==> src/rtl/pipe_fwd_pkg.sv <==
// ----------------------------------------------------------------------------
// pipe_fwd_pkg
//   Shared types and constants for the pipeline forwarding / hazard unit.
//   - fwd_sel_t   : EX operand-mux select encoding
//   - stage_tag_t : destination tag carried by each pipeline stage
//   - REG_ZERO    : hard-wired zero register, never forwarded, never stalls
//   - tag_match() : the one place a "this tag produces that source" rule lives
// ----------------------------------------------------------------------------
package pipe_fwd_pkg;

    // Width of the register numbers carried in stage tags
    localparam int unsigned REG_W = 5;

    localparam logic [REG_W-1:0] REG_ZERO = 5'd0;

    typedef enum logic [1:0] {
        FWD_RF    = 2'b00,
        FWD_MEMWB = 2'b01,
        FWD_EXMEM = 2'b10
    } fwd_sel_t;

    typedef struct packed {
        logic             valid;
        logic             wr;
        logic             is_load;
        logic [REG_W-1:0] dst;
    } stage_tag_t;

    localparam int unsigned TAG_W = $bits(stage_tag_t);

    localparam stage_tag_t TAG_BUBBLE = '{valid: 1'b0, wr: 1'b0, is_load: 1'b0, dst: REG_ZERO};

    // A stage produces src when it is a real, writing instruction targeting a non-zero register equal to src
    function automatic logic tag_match(input stage_tag_t tag, input logic [REG_W-1:0] src);
        return tag.valid & tag.wr & (tag.dst != REG_ZERO) & (tag.dst == src);
    endfunction

endpackage

==> src/rtl/pipe_fwd_hazard_unit_cmp.sv <==
// ----------------------------------------------------------------------------
// pipe_fwd_cmp
//   Compares one ID source operand against the EX and MEM destination tags.
//   Ports:
//     src_i      : ID source register number
//     used_i     : operand is actually read by the instruction
//     ex_tag_i   : packed stage_tag_t of the EX stage
//     mem_tag_i  : packed stage_tag_t of the MEM stage
//     sel_o      : fwd_sel_t the operand will need one cycle later in EX
//     load_hit_o : operand depends on a load currently in EX (load-use)
// ----------------------------------------------------------------------------
module pipe_fwd_cmp
    import pipe_fwd_pkg::*;
(
    input  logic [REG_W-1:0] src_i,
    input  logic             used_i,
    input  logic [TAG_W-1:0] ex_tag_i,
    input  logic [TAG_W-1:0] mem_tag_i,
    output logic [1:0]       sel_o,
    output logic             load_hit_o
);

    stage_tag_t ex_tag_s;
    stage_tag_t mem_tag_s;
    logic       ex_hit_s;
    logic       mem_hit_s;

    assign ex_tag_s  = stage_tag_t'(ex_tag_i);
    assign mem_tag_s = stage_tag_t'(mem_tag_i);
    assign ex_hit_s  = used_i & tag_match(ex_tag_s, src_i);
    assign mem_hit_s = used_i & tag_match(mem_tag_s, src_i);

    // Select: the instruction in EX is younger than the one in MEM, so it wins
    always_comb begin
        sel_o = FWD_RF;
        if (ex_hit_s) begin
            sel_o = FWD_EXMEM;
        end else if (mem_hit_s) begin
            sel_o = FWD_MEMWB;
        end else begin
            sel_o = FWD_RF;
        end
    end

    assign load_hit_o = ex_hit_s & ex_tag_s.is_load;

endmodule

==> src/rtl/pipe_fwd_hazard_unit.sv <==
// ----------------------------------------------------------------------------
// pipe_fwd_hazard_unit
//   Forwarding and load-use hazard unit for the 5-stage pipeline. Tracks the
//   destination tags of the instructions in EX and MEM and registers per-operand
//   forward selects on the ID->EX transfer edge.
//   Optional feature macro: PIPE_FWD_PERF_EN (adds stall_cnt / fwd_cnt).
//   Ports:
//     clk, rst_n        : clock, asynchronous active-low reset
//     hold              : freeze all state
//     flush             : squash the instructions in ID and EX
//     id_valid, id_src, id_src_used, id_wr, id_is_load, id_dst : ID instruction
//     stall_o           : combinational load-use stall
//     ex_valid          : EX stage holds a real instruction
//     ex_fwd_sel        : per-port operand select, port p at [2p +: 2]
//     stall_cnt,fwd_cnt : saturating performance counters (macro only)
// ----------------------------------------------------------------------------
module pipe_fwd_hazard_unit
    import pipe_fwd_pkg::*;
#(
    parameter int unsigned NREG_W = REG_W,
    parameter int unsigned NPORT  = 2
) (
    input  logic                    clk,
    input  logic                    rst_n,
    input  logic                    hold,
    input  logic                    flush,
    input  logic                    id_valid,
    input  logic [NPORT*NREG_W-1:0] id_src,
    input  logic [NPORT-1:0]        id_src_used,
    input  logic                    id_wr,
    input  logic                    id_is_load,
    input  logic [NREG_W-1:0]       id_dst,
    output logic                    stall_o,
    output logic                    ex_valid,
    output logic [2*NPORT-1:0]      ex_fwd_sel
`ifdef PIPE_FWD_PERF_EN
    ,
    output logic [31:0]             stall_cnt,
    output logic [31:0]             fwd_cnt
`endif
);

    // Tags are sized by the package; NREG_W is expected to equal REG_W.
    // No WB tag is kept: nothing forwards out of WB, the register file covers it.
    stage_tag_t ex_tag_q,  ex_tag_d;
    stage_tag_t mem_tag_q, mem_tag_d;
    logic [2*NPORT-1:0] ex_fwd_sel_q, ex_fwd_sel_d;

    logic [2*NPORT-1:0] sel_s;
    logic [NPORT-1:0]   load_hit_s;
    logic               advance_s;

    for (genvar p = 0; p < NPORT; p++) begin : g_cmp
        pipe_fwd_cmp u_cmp (
            .src_i      (id_src[p*NREG_W +: NREG_W]),
            .used_i     (id_src_used[p]),
            .ex_tag_i   (ex_tag_q),
            .mem_tag_i  (mem_tag_q),
            .sel_o      (sel_s[2*p +: 2]),
            .load_hit_o (load_hit_s[p])
        );
    end

    // Flush overrides the load-use stall: the consumer is being squashed anyway
    assign stall_o   = id_valid & ~flush & (|load_hit_s);
    assign advance_s = id_valid & ~stall_o & ~flush;

    // Next-state of the tag pipeline and the registered selects
    always_comb begin
        ex_tag_d     = TAG_BUBBLE;
        ex_fwd_sel_d = '0;
        mem_tag_d    = flush ? TAG_BUBBLE : ex_tag_q;
        if (advance_s) begin
            ex_tag_d     = '{valid: 1'b1, wr: id_wr, is_load: id_is_load, dst: id_dst};
            ex_fwd_sel_d = sel_s;
        end else begin
            ex_tag_d     = TAG_BUBBLE;
            ex_fwd_sel_d = '0;
        end
    end

    // Tag pipeline and select registers; hold freezes everything
    always_ff @(posedge clk or negedge rst_n) begin
        if (!rst_n) begin
            ex_tag_q     <= TAG_BUBBLE;
            mem_tag_q    <= TAG_BUBBLE;
            ex_fwd_sel_q <= '0;
        end else if (!hold) begin
            ex_tag_q     <= ex_tag_d;
            mem_tag_q    <= mem_tag_d;
            ex_fwd_sel_q <= ex_fwd_sel_d;
        end
    end

    assign ex_valid   = ex_tag_q.valid;
    assign ex_fwd_sel = ex_fwd_sel_q;

`ifdef PIPE_FWD_PERF_EN
    logic [31:0] stall_cnt_q, stall_cnt_d;
    logic [31:0] fwd_cnt_q,   fwd_cnt_d;
    logic [31:0] fwd_inc_s;
    logic [32:0] stall_sum_s;
    logic [32:0] fwd_sum_s;

    // Counter next-state: count forwarded fields about to be written, saturate at all-ones
    always_comb begin
        fwd_inc_s = 32'd0;
        for (int p = 0; p < NPORT; p++) begin
            if (ex_fwd_sel_d[2*p +: 2] != 2'b00) begin
                fwd_inc_s = fwd_inc_s + 32'd1;
            end else begin
                fwd_inc_s = fwd_inc_s;
            end
        end
        stall_sum_s = {1'b0, stall_cnt_q} + {32'd0, stall_o};
        fwd_sum_s   = {1'b0, fwd_cnt_q} + {1'b0, fwd_inc_s};
        stall_cnt_d = stall_sum_s[32] ? 32'hFFFF_FFFF : stall_sum_s[31:0];
        fwd_cnt_d   = fwd_sum_s[32]   ? 32'hFFFF_FFFF : fwd_sum_s[31:0];
    end

    // Performance counter registers, frozen by hold like the rest of the state
    always_ff @(posedge clk or negedge rst_n) begin
        if (!rst_n) begin
            stall_cnt_q <= 32'd0;
            fwd_cnt_q   <= 32'd0;
        end else if (!hold) begin
            stall_cnt_q <= stall_cnt_d;
            fwd_cnt_q   <= fwd_cnt_d;
        end
    end

    assign stall_cnt = stall_cnt_q;
    assign fwd_cnt   = fwd_cnt_q;
`endif

endmodule

==> config.mk <==
export PLATFORM = asap7
export DESIGN_NAME = pipe_fwd_hazard_unit
export DESIGN_NICKNAME = d
export VERILOG_FILES = /design/src/rtl/pipe_fwd_pkg.sv /design/src/rtl/pipe_fwd_hazard_unit_cmp.sv /design/src/rtl/pipe_fwd_hazard_unit.sv
export SDC_FILE = /design/constraint.sdc
export NUM_CORES = 1
export LEC_CHECK = 0
export BUFFER_PORTS_ARGS = -buffer_cell BUFx2_ASAP7_75t_R
export CELL_PAD_IN_SITES_DETAIL_PLACEMENT = 0
export CELL_PAD_IN_SITES_GLOBAL_PLACEMENT = 1
export CORE_ASPECT_RATIO = 0.9
export CORE_MARGIN = 1
export CORE_UTILIZATION = 40
export CORNER = WC
export CTS_CLUSTER_SIZE = 28
export DETAILED_ROUTE_END_ITERATION = 16
export GPL_TIMING_DRIVEN = 0
export PLACE_DENSITY = 0.82
export REMOVE_ABC_BUFFERS = 1
export SYNTH_ARGS = -nofsm -noshare
export SYNTH_HDL_FRONTEND = slang
export SYNTH_SLANG_ARGS = --single-unit
export TNS_END_PERCENT = 30
==> constraint.sdc <==
# times in ps, capacitances in fF
create_clock -name clk -period 560 [get_ports clk]
set_input_delay 56 -clock clk [delete_from_list [all_inputs] [get_ports clk]]
set_output_delay 56 -clock clk [all_outputs]
set_load 3 [all_outputs]
# Word level (Yosys, flattened, before mapping)
# Cells that the tools add are included.
# word_totals
output_inout_bits	6
reg_bits	19
# classes
muxes	7
reduce_logical	3
eq_ne	4
bitwise	20
# ops
op	n
== test 5 bit	4
bitwise AND 1 bit	18
2-to-1 mux 8 bit	2
nonzero test 5 bit	2
2-to-1 mux 2 bit	2
2-to-1 mux 4 bit	1
2-to-1 mux 1 bit	2
NOT 1 bit	2
OR reduction 2 bit	1

# Depth between registers and ports, before layout
# Gate-level depths: netlist (run 1).
# logic_depth
ltp_word	11
depth_mapped	6
ltp_nobuf	5

# Hierarchy
# A second synthesis (run 1) with hierarchy kept.
# hier_totals
cells_unflattened	135
hier_area_um2	19.202
# modules_own_cells
module	seq_area_each_um2	cells_each	instances	area_per_inst_um2
pipe_fwd_hazard_unit	7.582	79	1	12.772
pipe_fwd_cmp (g_cmp[0].u_cmp)	0.000	28	1	3.251
pipe_fwd_cmp (g_cmp[1].u_cmp)	0.000	28	1	3.178

# Worst setup path before layout (run 1)
# No wires, ideal clock.
# synth_timing
path_kind	reg-to-reg
startpoint	register ex_tag_q[4] (netlist name)
endpoint	register ex_fwd_sel_q[0] (netlist: ex_fwd_sel[0])
path_buffers	1
arrival_time_ps	370.4
stages_incl_launch_ff	7
path_slack_ps	156.6
setup_ps	33.0
path_cell_list	DFFASRHQNx1 AND4x1 AOI211x1 NAND3x1 AO21x2 AO32x1 BUFx3
# synth_between
elab_chain_len	11
word_cells_on_any_way	17
classes_between	eq/ne: 2; mux: 2; bitwise: 11; reduce/logical: 2
# synth_rtl
element	line	text
start, declared	pipe_fwd_hazard_unit.sv:45	stage_tag_t ex_tag_q, ex_tag_d;
start signal, assigned	pipe_fwd_hazard_unit.sv:89	ex_tag_q <= ex_tag_d;
nonzero test 5 bit	pipe_fwd_pkg.sv:35	return tag.valid & tag.wr & (tag.dst != REG_ZERO) & (tag.dst == src);
bitwise AND 1 bit (2 in a row)	pipe_fwd_pkg.sv:35	
bitwise AND 1 bit	pipe_fwd_hazard_unit_cmp.sv:30	assign ex_hit_s = used_i & tag_match(ex_tag_s, src_i);
bitwise AND 1 bit	pipe_fwd_hazard_unit_cmp.sv:45	assign load_hit_o = ex_hit_s & ex_tag_s.is_load;
OR reduction 2 bit	pipe_fwd_hazard_unit.sv:65	assign stall_o = id_valid & ~flush & (|load_hit_s);
bitwise AND 1 bit	pipe_fwd_hazard_unit.sv:65	
NOT 1 bit	pipe_fwd_hazard_unit.sv:66	assign advance_s = id_valid & ~stall_o & ~flush;
bitwise AND 1 bit (2 in a row)	pipe_fwd_hazard_unit.sv:66	
2-to-1 mux 4 bit *	pipe_fwd_hazard_unit.sv:73	if (advance_s) begin
end signal, assigned	pipe_fwd_hazard_unit.sv:91	ex_fwd_sel_q <= ex_fwd_sel_d;
end, declared	pipe_fwd_hazard_unit.sv:47	logic [2*NPORT-1:0] ex_fwd_sel_q, ex_fwd_sel_d;
# Every way passes the cells marked *; elsewhere a longest branch is shown, timed or not.
# A chain may end at the register's enable or synchronous reset.

# Worst setup path in the final report (run 1)
# layout_timing
startpoint	register ex_tag_q[2] (netlist name)
endpoint	output stall_o
# layout_between
elab_chain_len	7
word_cells_on_any_way	12
classes_between	eq/ne: 2; bitwise: 8; reduce/logical: 2
# layout_rtl
element	line	text
nonzero test 5 bit	pipe_fwd_pkg.sv:35	
bitwise AND 1 bit (2 in a row)	pipe_fwd_pkg.sv:35	
bitwise AND 1 bit	pipe_fwd_hazard_unit_cmp.sv:30	
bitwise AND 1 bit	pipe_fwd_hazard_unit_cmp.sv:45	
OR reduction 2 bit *	pipe_fwd_hazard_unit.sv:65	
bitwise AND 1 bit *	pipe_fwd_hazard_unit.sv:65	
end, declared	pipe_fwd_hazard_unit.sv:33	output logic stall_o,
# Marks and branches as above.

==> metrics.txt, run 1 <==
outcome=complete, no violations; reg2reg start=ex_tag_q[4]; Compound-Gate Fraction of Synth Area=0.156; Sink Count=19; Distinct cells, synth=20; post-DR wirelength/cell=1.75 µm; Fin. Hold Viols=0; post-synthesis adder-cell area fraction=0; layout cell share with drive strength beyond 1=0.386; final setup fails=0; max-capacitance violation count=0; DRT iter0 DRCs=33; switching pwr=0.0000174 W; Critical Path AT=469 ps; reg-to-reg endpoint=ex_fwd_sel[2]; vias in the first global route=roughly 1.2k; R2R cell count=5; Filler Cell Count=232; Synth area leader=DFFASRHQNx1; Hold Path Class=in -> reg; post-layout minimum cycle time=525 ps; clk slew on worst S/H paths=52 ps; DIE AREA=73.1 µm²; CTS tree=done; Fmax=1900 MHz; global route overflow=0; Setup CP Type=reg -> out; Post-Route WL=345 µm; Starting Density=0.421; flop-to-flop setup slack=122 ps; HPWL Detailed=266 µm; hold path endpoint=ex_tag_q[3]; IO Port Bufs=29; Multi-input gate area=8.30 µm²; H-Tree Depth=1; TritonCTS Buffers=3; Setup Fix Bufs, Post-CTS=0; Main synth FF type=DFFASRHQNx1; Rel. slew slack=0.592; Clock Power Share=0.292; simple-gate portion of the synthesized area=0.140; pre-CTS setup slack=119 ps; Cells after Synth=112; CTS Buffer Depth=2; post-route cell area=slightly above 20 µm²; placed cell area=20.4 µm²; Fin Clk Skew=7.37 ps; switch share=0.336; post-synthesis xor/xnor area fraction=0.187; Yosys top cell area share=0.420; pwr dens=2490 nW/µm²; Global Route Usage Sum=0.0599; top post-synthesis cells by area=DFFASRHQNx1 (42%), XOR2x2 (19%), AO32x1 (6.8%), OAI21x1 (4.8%), BUFx3 (4.6%); hold_sp=id_dst[3]; Sequential cell area=7.20 µm²; IO Pins=30; Setup crit end kind=primary output; first-pass GRT wire length=541 µm; Final WS setup=35.0 ps; most common cell in the synthesized netlist=XOR2x2; Core Util, Final=0.510; antenna cell count=0; Synth Warn #=1; GP Congestion=0.514; VDD IR max=0.000949 V; Flop pwr share=0.436; Vias=~1.2k; Comb power frac=0.272; Commonest cells post-synth=XOR2x2 (20), DFFASRHQNx1 (19), INVx1 (14); share of flip-flops with an asynchronous set or reset=1.00; antenna viol nets, final=0; chip width=8.90 µm; final period utilization=0.938; flop and latch count out of synthesis=19; Setup TNS Final=0 ps; CP Launch Type=flop; worst path required time=between 500 and 600 ps; Worst-Skew Late Latency=68 ps; Post-Syn Area=17.1 µm²; Chip Height=around 8.2 µm; Least-Margin Pin Slew=about 130 ps; vias per cell=5.98; Core Region=between 40 and 50 µm²; static leakage=187 nW; DRC violation count after routing=0; largest family of logic cells by synthesized area=XOR/XNOR gates; FP Rows=22; unrepaired setup endpoints after global routing=no; syn_area_per_cell=0.153 µm²; crit path max fanout=5; Nets=178; hold-critical path depth=2; fin. max-slew vios=0; CTS Root Cell=BUFx2; 1st-pass router iterations=2; largest net degree at the start of global routing=20; Int Power=between 0.00003 and 0.00004 W; sequential fraction of the synthesis area=0.420; Syn-to-layout area delta=21.1%
==> power groups by stage <==
stage,clock network [W],registers (W),logic [W]
after floorplan,0,0.0000227,0.00000938
after global placement,0,0.0000231,0.0000137
after detailed placement,0,0.0000232,0.0000139
after CTS,0.0000152,0.0000226,0.0000140
after global routing,0.0000161,0.0000227,0.0000147
final,0.0000151,0.0000225,0.0000140
==> placed cells by master, fill, tap and decap left out <==
cell type    count
AND2x2           3
AND3x1           1
AND4x1           7
AND5x1           2
AO21x2           1
AO22x1           1
AO32x1          10
AOI211x1         1
BUFx2           34
DFFASRHQNx1     19
INVx1           14
INVx2            1
NAND2x1          1
NAND3x1          2
OAI21x1          7
OAI22x1          2
OR3x1            8
TIEHIx1         19
XOR2x2          20
==> stage by stage <==
stage	power (W)	cells	hold slack (ps)
finish	0.0000517	197	12.3
global route	0.0000535	197	8.56
CTS	0.0000518	197	12.8
detailed placement	0.0000371	192	82.4
global placement	0.0000368	192	80.6
floorplan	0.0000321	119	27.8
==> worst max-delay path by stage <==
| stage | slack, ps | from | end |
|---|---|---|---|
| 6_report | 35 | ex_tag_q[2] | stall_o |
| 5_1_grt | 19 | ex_tag_q[2] | stall_o |
| 4_1_cts | 34 | ex_tag_q[2] | stall_o |
| 3_5_place_dp | 119 | ex_tag_q[0] | stall_o |
| 3_3_place_gp | 124 | ex_tag_q[2] | stall_o |
| 2_1_floorplan | 169 | ex_tag_q[2] | stall_o |
==> sequential cells by signal (all words and copies together), names as in the netlist <==
register    count
ex_tag_q        7
mem_tag_q       7
ex_valid        1
ex_fwd_sel      4
==> cells by family (layout without fill, tap and decap cells) <==
kind of cell	after synthesis	count (layout)
xor gates and xnor gates	20	20
and+or+nand+nor	24	24
DFF	19	19
other	1	19
AOI/OAI and AO/OA	22	22
buffers and inverters	26	49
==> routing by layer <==
| metal | track usage | vias up | wire length [µm] |
|---|---|---|---|
| M7 | 0 | - | 0 |
| M6 | 0 | 0 | 0 |
| M5 | 0.0178 | 0 | 8 |
| M4 | 0.0239 | 12 | 33 |
| M3 | 0.114 | 67 | 160 |
| M2 | 0.138 | 652 | 142 |
| M1 | - | 448 | - |
==> layout make-up <==
| class | instances | area share |
|---|---|---|
| Sequential cell | 19 | 0.347 |
| Tap cell | 44 | 0.0618 |
| Timing Repair Buffer | 30 | 0.105 |
| Inverter | 15 | 0.0323 |
| Clock buffer | 4 | 0.0140 |
| Tie cell | 19 | 0.0400 |
| Multi-Input combinational cell | 66 | 0.400 |
==> critical path, cell delays in order (launching register included) <==
cell	delay (ps)
DFFASRHQNx1	134
XOR2x2	65
AND4x1	57
AO32x1	45
AND5x1	62
BUFx2	38
==> timing repair <==
| action | 4_1_cts | 5_1_grt |
|---|---|---|
| hold buffers | 1 | 0 |
| endpoints found under the hold margin | 19 | 0 |
| gates resized for setup | 0 | 0 |
Power figures use the tool's default switching activity.
==> inputs of run 2 (changes only) <==
--- a/config.mk
+++ b/config.mk
@@ -8,7 +8,7 @@
 export BUFFER_PORTS_ARGS = -buffer_cell BUFx2_ASAP7_75t_R
 export CELL_PAD_IN_SITES_DETAIL_PLACEMENT = 0
 export CELL_PAD_IN_SITES_GLOBAL_PLACEMENT = 1
-export CORE_ASPECT_RATIO = 0.9
+export CORE_ASPECT_RATIO = 1.2
 export CORE_MARGIN = 1
 export CORE_UTILIZATION = 40
 export CORNER = WC
==> metrics.txt, run 2 (same netlist as run 1, synthesis figures left out) <==
final period utilization=0.928 (-0.00921); Critical Path AT=464 ps (-5 ps); CP Launch Type=flop; outcome=complete, no violations; 1st-pass router iterations=2 (unchanged); Vias=1186 (+0.59%); antenna cell count=0 (unchanged); Core Util, Final=0.503 (-0.00617); first-pass GRT wire length=533 µm (-1.5%); Sequential cell area=7.20 µm² (unchanged); post-route cell area=21.0 µm² (+1.1%); Sink Count=19 (unchanged); GP Congestion=0.487 (-5.3%); H-Tree Depth=1 (unchanged); vias per cell=5.79 (-3.3%); Chip Height=9.17 µm (+12%); total power=0.0000514 W (-0.53%); chip width=7.98 µm (-10%); Nets=178 (unchanged); antenna viol nets, final=0 (unchanged); post-layout minimum cycle time=520 ps (-5.16 ps); Setup crit end kind=primary output; CTS tree=done; Syn-to-layout area delta=22.4%; IO Pins=30 (unchanged); Setup CP Type=reg -> out; unrepaired setup endpoints after global routing=no; cts repair resizes=0 (unchanged); final setup fails=0 (unchanged); layout cell share with drive strength beyond 1=0.386 (unchanged); global route overflow=0 (unchanged); Setup TNS Final=0 ps (unchanged); Filler Cell Count=235 (+1.3%); pwr dens=2450 nW/µm² (-1.6%); fin. max-slew vios=0 (unchanged); clk slew on worst S/H paths=49 ps (-2 ps); Least-Margin Pin Slew=129 ps (-1.09 ps); FP Rows=26 (+18%); IO Port Bufs=29 (unchanged); crit path max fanout=5 (unchanged); Starting Density=0.411 (-0.00971); DRT iter0 DRCs=10 (-70%); Fin Clk Skew=6.37 ps (-0.999 ps); commonest non-fill, non-tap cell in the layout=BUFx2; Post-Route WL=328 µm (-4.9%); max-capacitance violation count=0 (unchanged); WHS=13.9 ps (+1.56 ps); Hold Path Class=in -> reg; static leakage=187 nW (unchanged); Setup Fix Bufs, Post-CTS=0 (unchanged); worst path required time=504 ps (about the same); Multi-input gate area=8.30 µm² (unchanged); most frequent cells in the layout=BUFx2 (34), XOR2x2 (20), DFFASRHQNx1 (19), TIEHIx1 (19), INVx1 (14); CTS Root Cell=BUFx2; TritonCTS Buffers=3 (unchanged); Global Route Usage Sum=0.0583 (-0.00160); VDD IR max=0.000627 V (-34%); Fin. Hold Viols=0 (unchanged); Core Region=41.7 µm² (+2.4%); Fmax=1920 MHz (+0.99%); placed cell area=20.6 µm² (+1.1%); HPWL Detailed=272 µm (+2.1%); CTS Buffer Depth=2 (unchanged); post-DR wirelength/cell=1.60 µm (-8.6%); largest net degree at the start of global routing=20 (unchanged); vias in the first global route=1197 (-0.66%); DIE AREA=73.1 µm² (about the same); Worst-Skew Late Latency=67 ps (-2 ps); DRC violation count after routing=0 (unchanged); Rel. slew slack=0.596 (+0.00340)
run 2: area by class of cell:
cell class	instances	share of cell area
clock buffers	4	0.0139
inverters	15	0.0319
multi-input cells	66	0.395
flip-flops and latches	19	0.343
well taps	52	0.0722
tie cells	19	0.0396
repair buffers	30	0.104
run 2: final timing paths:
| kind | startpoint | endpoint | slack, ps | cells after the start |
|---|---|---|---|---|
| worst max-delay path | ex_tag_q[2] | stall_o | 40 | 5 |
| worst min-delay path | id_dst[0] | ex_tag_q[0] | 14 | 2 |
| worst max register to register | ex_tag_q[2] | ex_tag_q[4] | 132 | 5 |
| worst min register to register | mem_tag_q[7] | mem_tag_q[7] | 81 | 1 |
| max in group asynchronous | rst_n | ex_tag_q[4] | 502 | 2 |
| min in group asynchronous | rst_n | ex_fwd_sel[1] | 19 | 2 |
run 2: power breakdown:
group	switching, W	internal [W]
Sequential	0.00000190	0.0000206
Combinational	0.00000604	0.00000789
Clock	0.00000915	0.00000566
run 2: metrics by stage:
stage               setup slack [ps]  std cells
global placement                 125        200
detailed placement               124        200
global route                    30.7        205
floorplan                        169        119
CTS                             40.7        205
finish                          40.2        205
run 2: timing repair:
action                                 in CTS  in global routing
setup endpoints to repair                   0                  0
endpoints found under the hold margin      19                  0
hold buffers                                1                  0
run 2: critical path: stages (launching register included):
cell and delay [ps]:
DFFASRHQNx1 131, XOR2x2 64, AND4x1 58, AO32x1 44, AND5x1 60, BUFx2 37
run 2: metal layers:
| layer | wire [µm] | track usage |
|---|---|---|
| M5 | 20 | 0.0316 |
| M6 | 0 | 0 |
| M4 | 28 | 0.0137 |
| M3 | 172 | 0.122 |
| M7 | 0 | 0 |
| M2 | 107 | 0.116 |
==> inputs of run 3 (changes only) <==
--- a/config.mk
+++ b/config.mk
@@ -5,6 +5,7 @@
 export SDC_FILE = /design/constraint.sdc
 export NUM_CORES = 1
 export LEC_CHECK = 0
+export ABC_AREA = 1
 export BUFFER_PORTS_ARGS = -buffer_cell BUFx2_ASAP7_75t_R
 export CELL_PAD_IN_SITES_DETAIL_PLACEMENT = 0
 export CELL_PAD_IN_SITES_GLOBAL_PLACEMENT = 1
@@ -17,6 +18,7 @@
 export GPL_TIMING_DRIVEN = 0
 export PLACE_DENSITY = 0.82
 export REMOVE_ABC_BUFFERS = 1
+export SKIP_LAST_GASP = 1
 export SYNTH_ARGS = -nofsm -noshare
 export SYNTH_HDL_FRONTEND = slang
 export SYNTH_SLANG_ARGS = --single-unit
==> metrics.txt, run 3 <==
CTS Root Cell=BUFx2; Int Power=0.0000336 W (-1.6%); crit path max fanout=5 (unchanged); Commonest cells post-synth=INVx1 (27), NAND2x1 (26), DFFASRHQNx1 (19); WHS=5.69 ps (-8.17 ps); DRT iter0 DRCs=21 (+11); Distinct cells, synth=24 (+20%); Least-Margin Pin Slew=207 ps (+77.5 ps); Nets=219 (+23%); hold_sp=id_dst[3]; Comb power frac=0.300 (+0.026); Sink Count=19 (unchanged); top post-synthesis cells by area=DFFASRHQNx1 (37%), NAND2x1 (12%), OAI21x1 (8.3%), INVx1 (6.0%), NOR2x1 (4.9%); clk slew on worst S/H paths=49 ps (about the same); Fin. Hold Viols=0 (unchanged); unrepaired setup endpoints after global routing=no; Setup crit end kind=primary output; Post-Syn Area=19.7 µm² (+15%); largest family of logic cells by synthesized area=simple AND/OR/NAND/NOR gates; DRC violation count after routing=0 (unchanged); Main synth FF type=DFFASRHQNx1; Chip Height=9.68 µm (+5.6%); Core Region=48.2 µm² (+16%); switch share=0.370 (+0.0376); Final WS setup=66.7 ps (+26.6 ps); CTS Buffer Depth=2 (unchanged); flop-to-flop setup slack=111 ps (-21 ps); CTS tree=done; Core Util, Final=0.498 (-0.00531); hold-critical path depth=3 (+1); pre-CTS setup slack=115 ps (-9.53 ps); TritonCTS Buffers=3 (unchanged); sequential fraction of the synthesis area=0.366 (-0.0541); post-synthesis adder-cell area fraction=0 (unchanged); antenna cell count=0 (unchanged); Critical Path AT=437 ps (-27 ps); largest net degree at the start of global routing=21 (+5.0%); Compound-Gate Fraction of Synth Area=0.165 (+0.00872); Fin Clk Skew=5.61 ps (-0.756 ps); 1st-pass router iterations=3 (+1); IO Port Bufs=29 (unchanged); Yosys top cell area share=0.366 (-0.0541); Clock Power Share=0.280 (-0.008); CP dominant cell by count=NOR3x1; max-capacitance violation count=0 (unchanged); post-synthesis xor/xnor area fraction=0.0815 (-0.106); Flop pwr share=0.420 (-0.018); R2R cell count=7 (+2); syn_area_per_cell=0.134 µm² (-13%); Largest stage delay, worst path=129 ps (-2 ps); Global Route Usage Sum=0.0555 (-0.00280); IO Pins=30 (unchanged); fin. max-slew vios=0 (unchanged); layout cell share with drive strength beyond 1=0.284 (-0.102); flop and latch count out of synthesis=19 (unchanged); Setup CP Type=reg -> out; most common cell in the synthesized netlist=INVx1; outcome=complete, no violations; pwr dens=2240 nW/µm² (-8.7%); CP cell instances=INVx1, NAND2x1, NAND3x1, NOR3x1, OAI21x1, NOR3x1, BUFx2; final setup fails=0 (unchanged); antenna viol nets, final=0 (unchanged); Post-Route WL=339 µm (+3.4%); Starting Density=0.409 (-0.00259); Synth Warn #=1 (unchanged); DIE AREA=81.4 µm² (+11%); most frequent cells in the layout=BUFx2 (34), INVx1 (27), NAND2x1 (26), DFFASRHQNx1 (19), TIEHIx1 (19); simple-gate portion of the synthesized area=0.293 (+0.152); GP Congestion=0.480 (-1.5%); Fmax=2030 MHz (+5.4%); Setup TNS Final=0 ps (unchanged); first-pass GRT wire length=552 µm (+3.6%); Setup Fix Bufs, Post-CTS=0 (unchanged); final period utilization=0.881 (-0.0475); hold path endpoint=ex_tag_q[3]; Syn-to-layout area delta=21.9%; cts repair resizes=0 (unchanged); Synth area leader=DFFASRHQNx1; reg-to-reg endpoint=ex_tag_q[5]; Filler Cell Count=283 (+20%); Cells after Synth=147 (+31%); vias per cell=5.19 (-10%); commonest non-fill, non-tap cell in the layout=BUFx2; post-layout minimum cycle time=493 ps (-26.6 ps); static leakage=213 nW (+13%); HPWL Detailed=280 µm (+3.1%); vias in the first global route=1332 (+11%); VDD IR max=0.000667 V (+6.3%); worst path required time=504 ps (about the same); switching pwr=0.0000199 W (+16%); FP Rows=28 (+7.7%); chip width=8.40 µm (+5.4%); Worst-Skew Late Latency=67 ps (about the same); Rel. slew slack=0.354 (-0.242); share of flip-flops with an asynchronous set or reset=1.00 (unchanged); H-Tree Depth=1 (unchanged); CP Launch Type=flop; Slowest cell on crit path=DFFASRHQNx1; Hold Path Class=in -> reg; Vias=1297 (+9.4%); reg2reg start=ex_tag_q[2]; post-DR wirelength/cell=1.36 µm (-15%); global route overflow=0 (unchanged)
==> run 3: changes by cell type after synthesis, sizes merged, moves of 7 or more <==
cell	delta
NAND2	+25
XOR2	-15
NOR2	+14
INV	+13
AO32	-10
OAI21	+7
OR3	-7
==> run 3: cell type report <==
type / instances / area (µm²) / share of cell area
Clock buffer: 4 / 0.292 / 0.0122
Inverter: 28 / 1.24 / 0.0516
Multi-Input combinational cell: 94 / 10.6 / 0.442
Sequential cell: 19 / 7.20 / 0.300
Tap cell: 56 / 1.63 / 0.0680
Tie cell: 19 / 0.831 / 0.0346
Timing Repair Buffer: 30 / 2.19 / 0.0911
==> run 3: worst max-delay path by stage <==
stage	startpoint	to	slack (ps)	cells after the start
4_1_cts	ex_tag_q[2]	stall_o	64	7
6_report	ex_tag_q[2]	stall_o	67	7
2_1_floorplan	ex_tag_q[4]	ex_fwd_sel[0]	166	7
3_3_place_gp	ex_tag_q[4]	ex_valid	122	7
5_1_grt	ex_tag_q[2]	stall_o	52	7
3_5_place_dp	ex_tag_q[2]	ex_tag_q[2]	115	7
==> run 3: what timing repair did <==
item                                    CTS  global route
endpoints found under the setup margin    0             0
hold buffers                              1             0
endpoints found under the hold margin    19             0
==> run 3: through the flow <==
step	instances	power, W	cell area [µm²]
6_report	250	0.0000536	24.0
3_5_place_dp	245	0.0000393	23.6
3_3_place_gp	245	0.0000390	23.6
2_1_floorplan	160	0.0000337	19.9
5_1_grt	250	0.0000557	24.0
4_1_cts	250	0.0000541	24.0
==> run 3: per-layer routing <==
layer / share of wire / wire length (µm) / vias up / GRT usage
M1: - / - / 530 / -
M2: 0.34 / 115 / 689 / 0.106
M3: 0.52 / 175 / 57 / 0.118
M4: 0.074 / 25 / 21 / 0.0146
M5: 0.068 / 23 / 0 / 0.0317
M6: 0 / 0 / 0 / 0
M7: 0 / 0 / - / 0
==> run 3: cell families after synthesis <==
group,Yosys count
AOI/OAI and AO/OA,27
xor gates and xnor gates,10
buffers and inverters,33
DFF,19
other,1
and+or+nand+nor,57
==> run 3: critical path, delay by kind of cell (launching register included) <==
kind                   cells  cell delay (ps)
flip-flops                 1              129
AND/OR/NAND/NOR            4              114
buffers and inverters      2               89
AO/OA/AOI/OAI              1               37
==> run 3: power by group through the flow <==
stage | clock (W) | sequential, W | combinational, W
global placement | 0 | 0.0000232 | 0.0000159
global route | 0.0000160 | 0.0000226 | 0.0000170
CTS | 0.0000153 | 0.0000226 | 0.0000162
floorplan | 0 | 0.0000229 | 0.0000108
detailed placement | 0 | 0.0000232 | 0.0000161
finish | 0.0000150 | 0.0000225 | 0.0000161
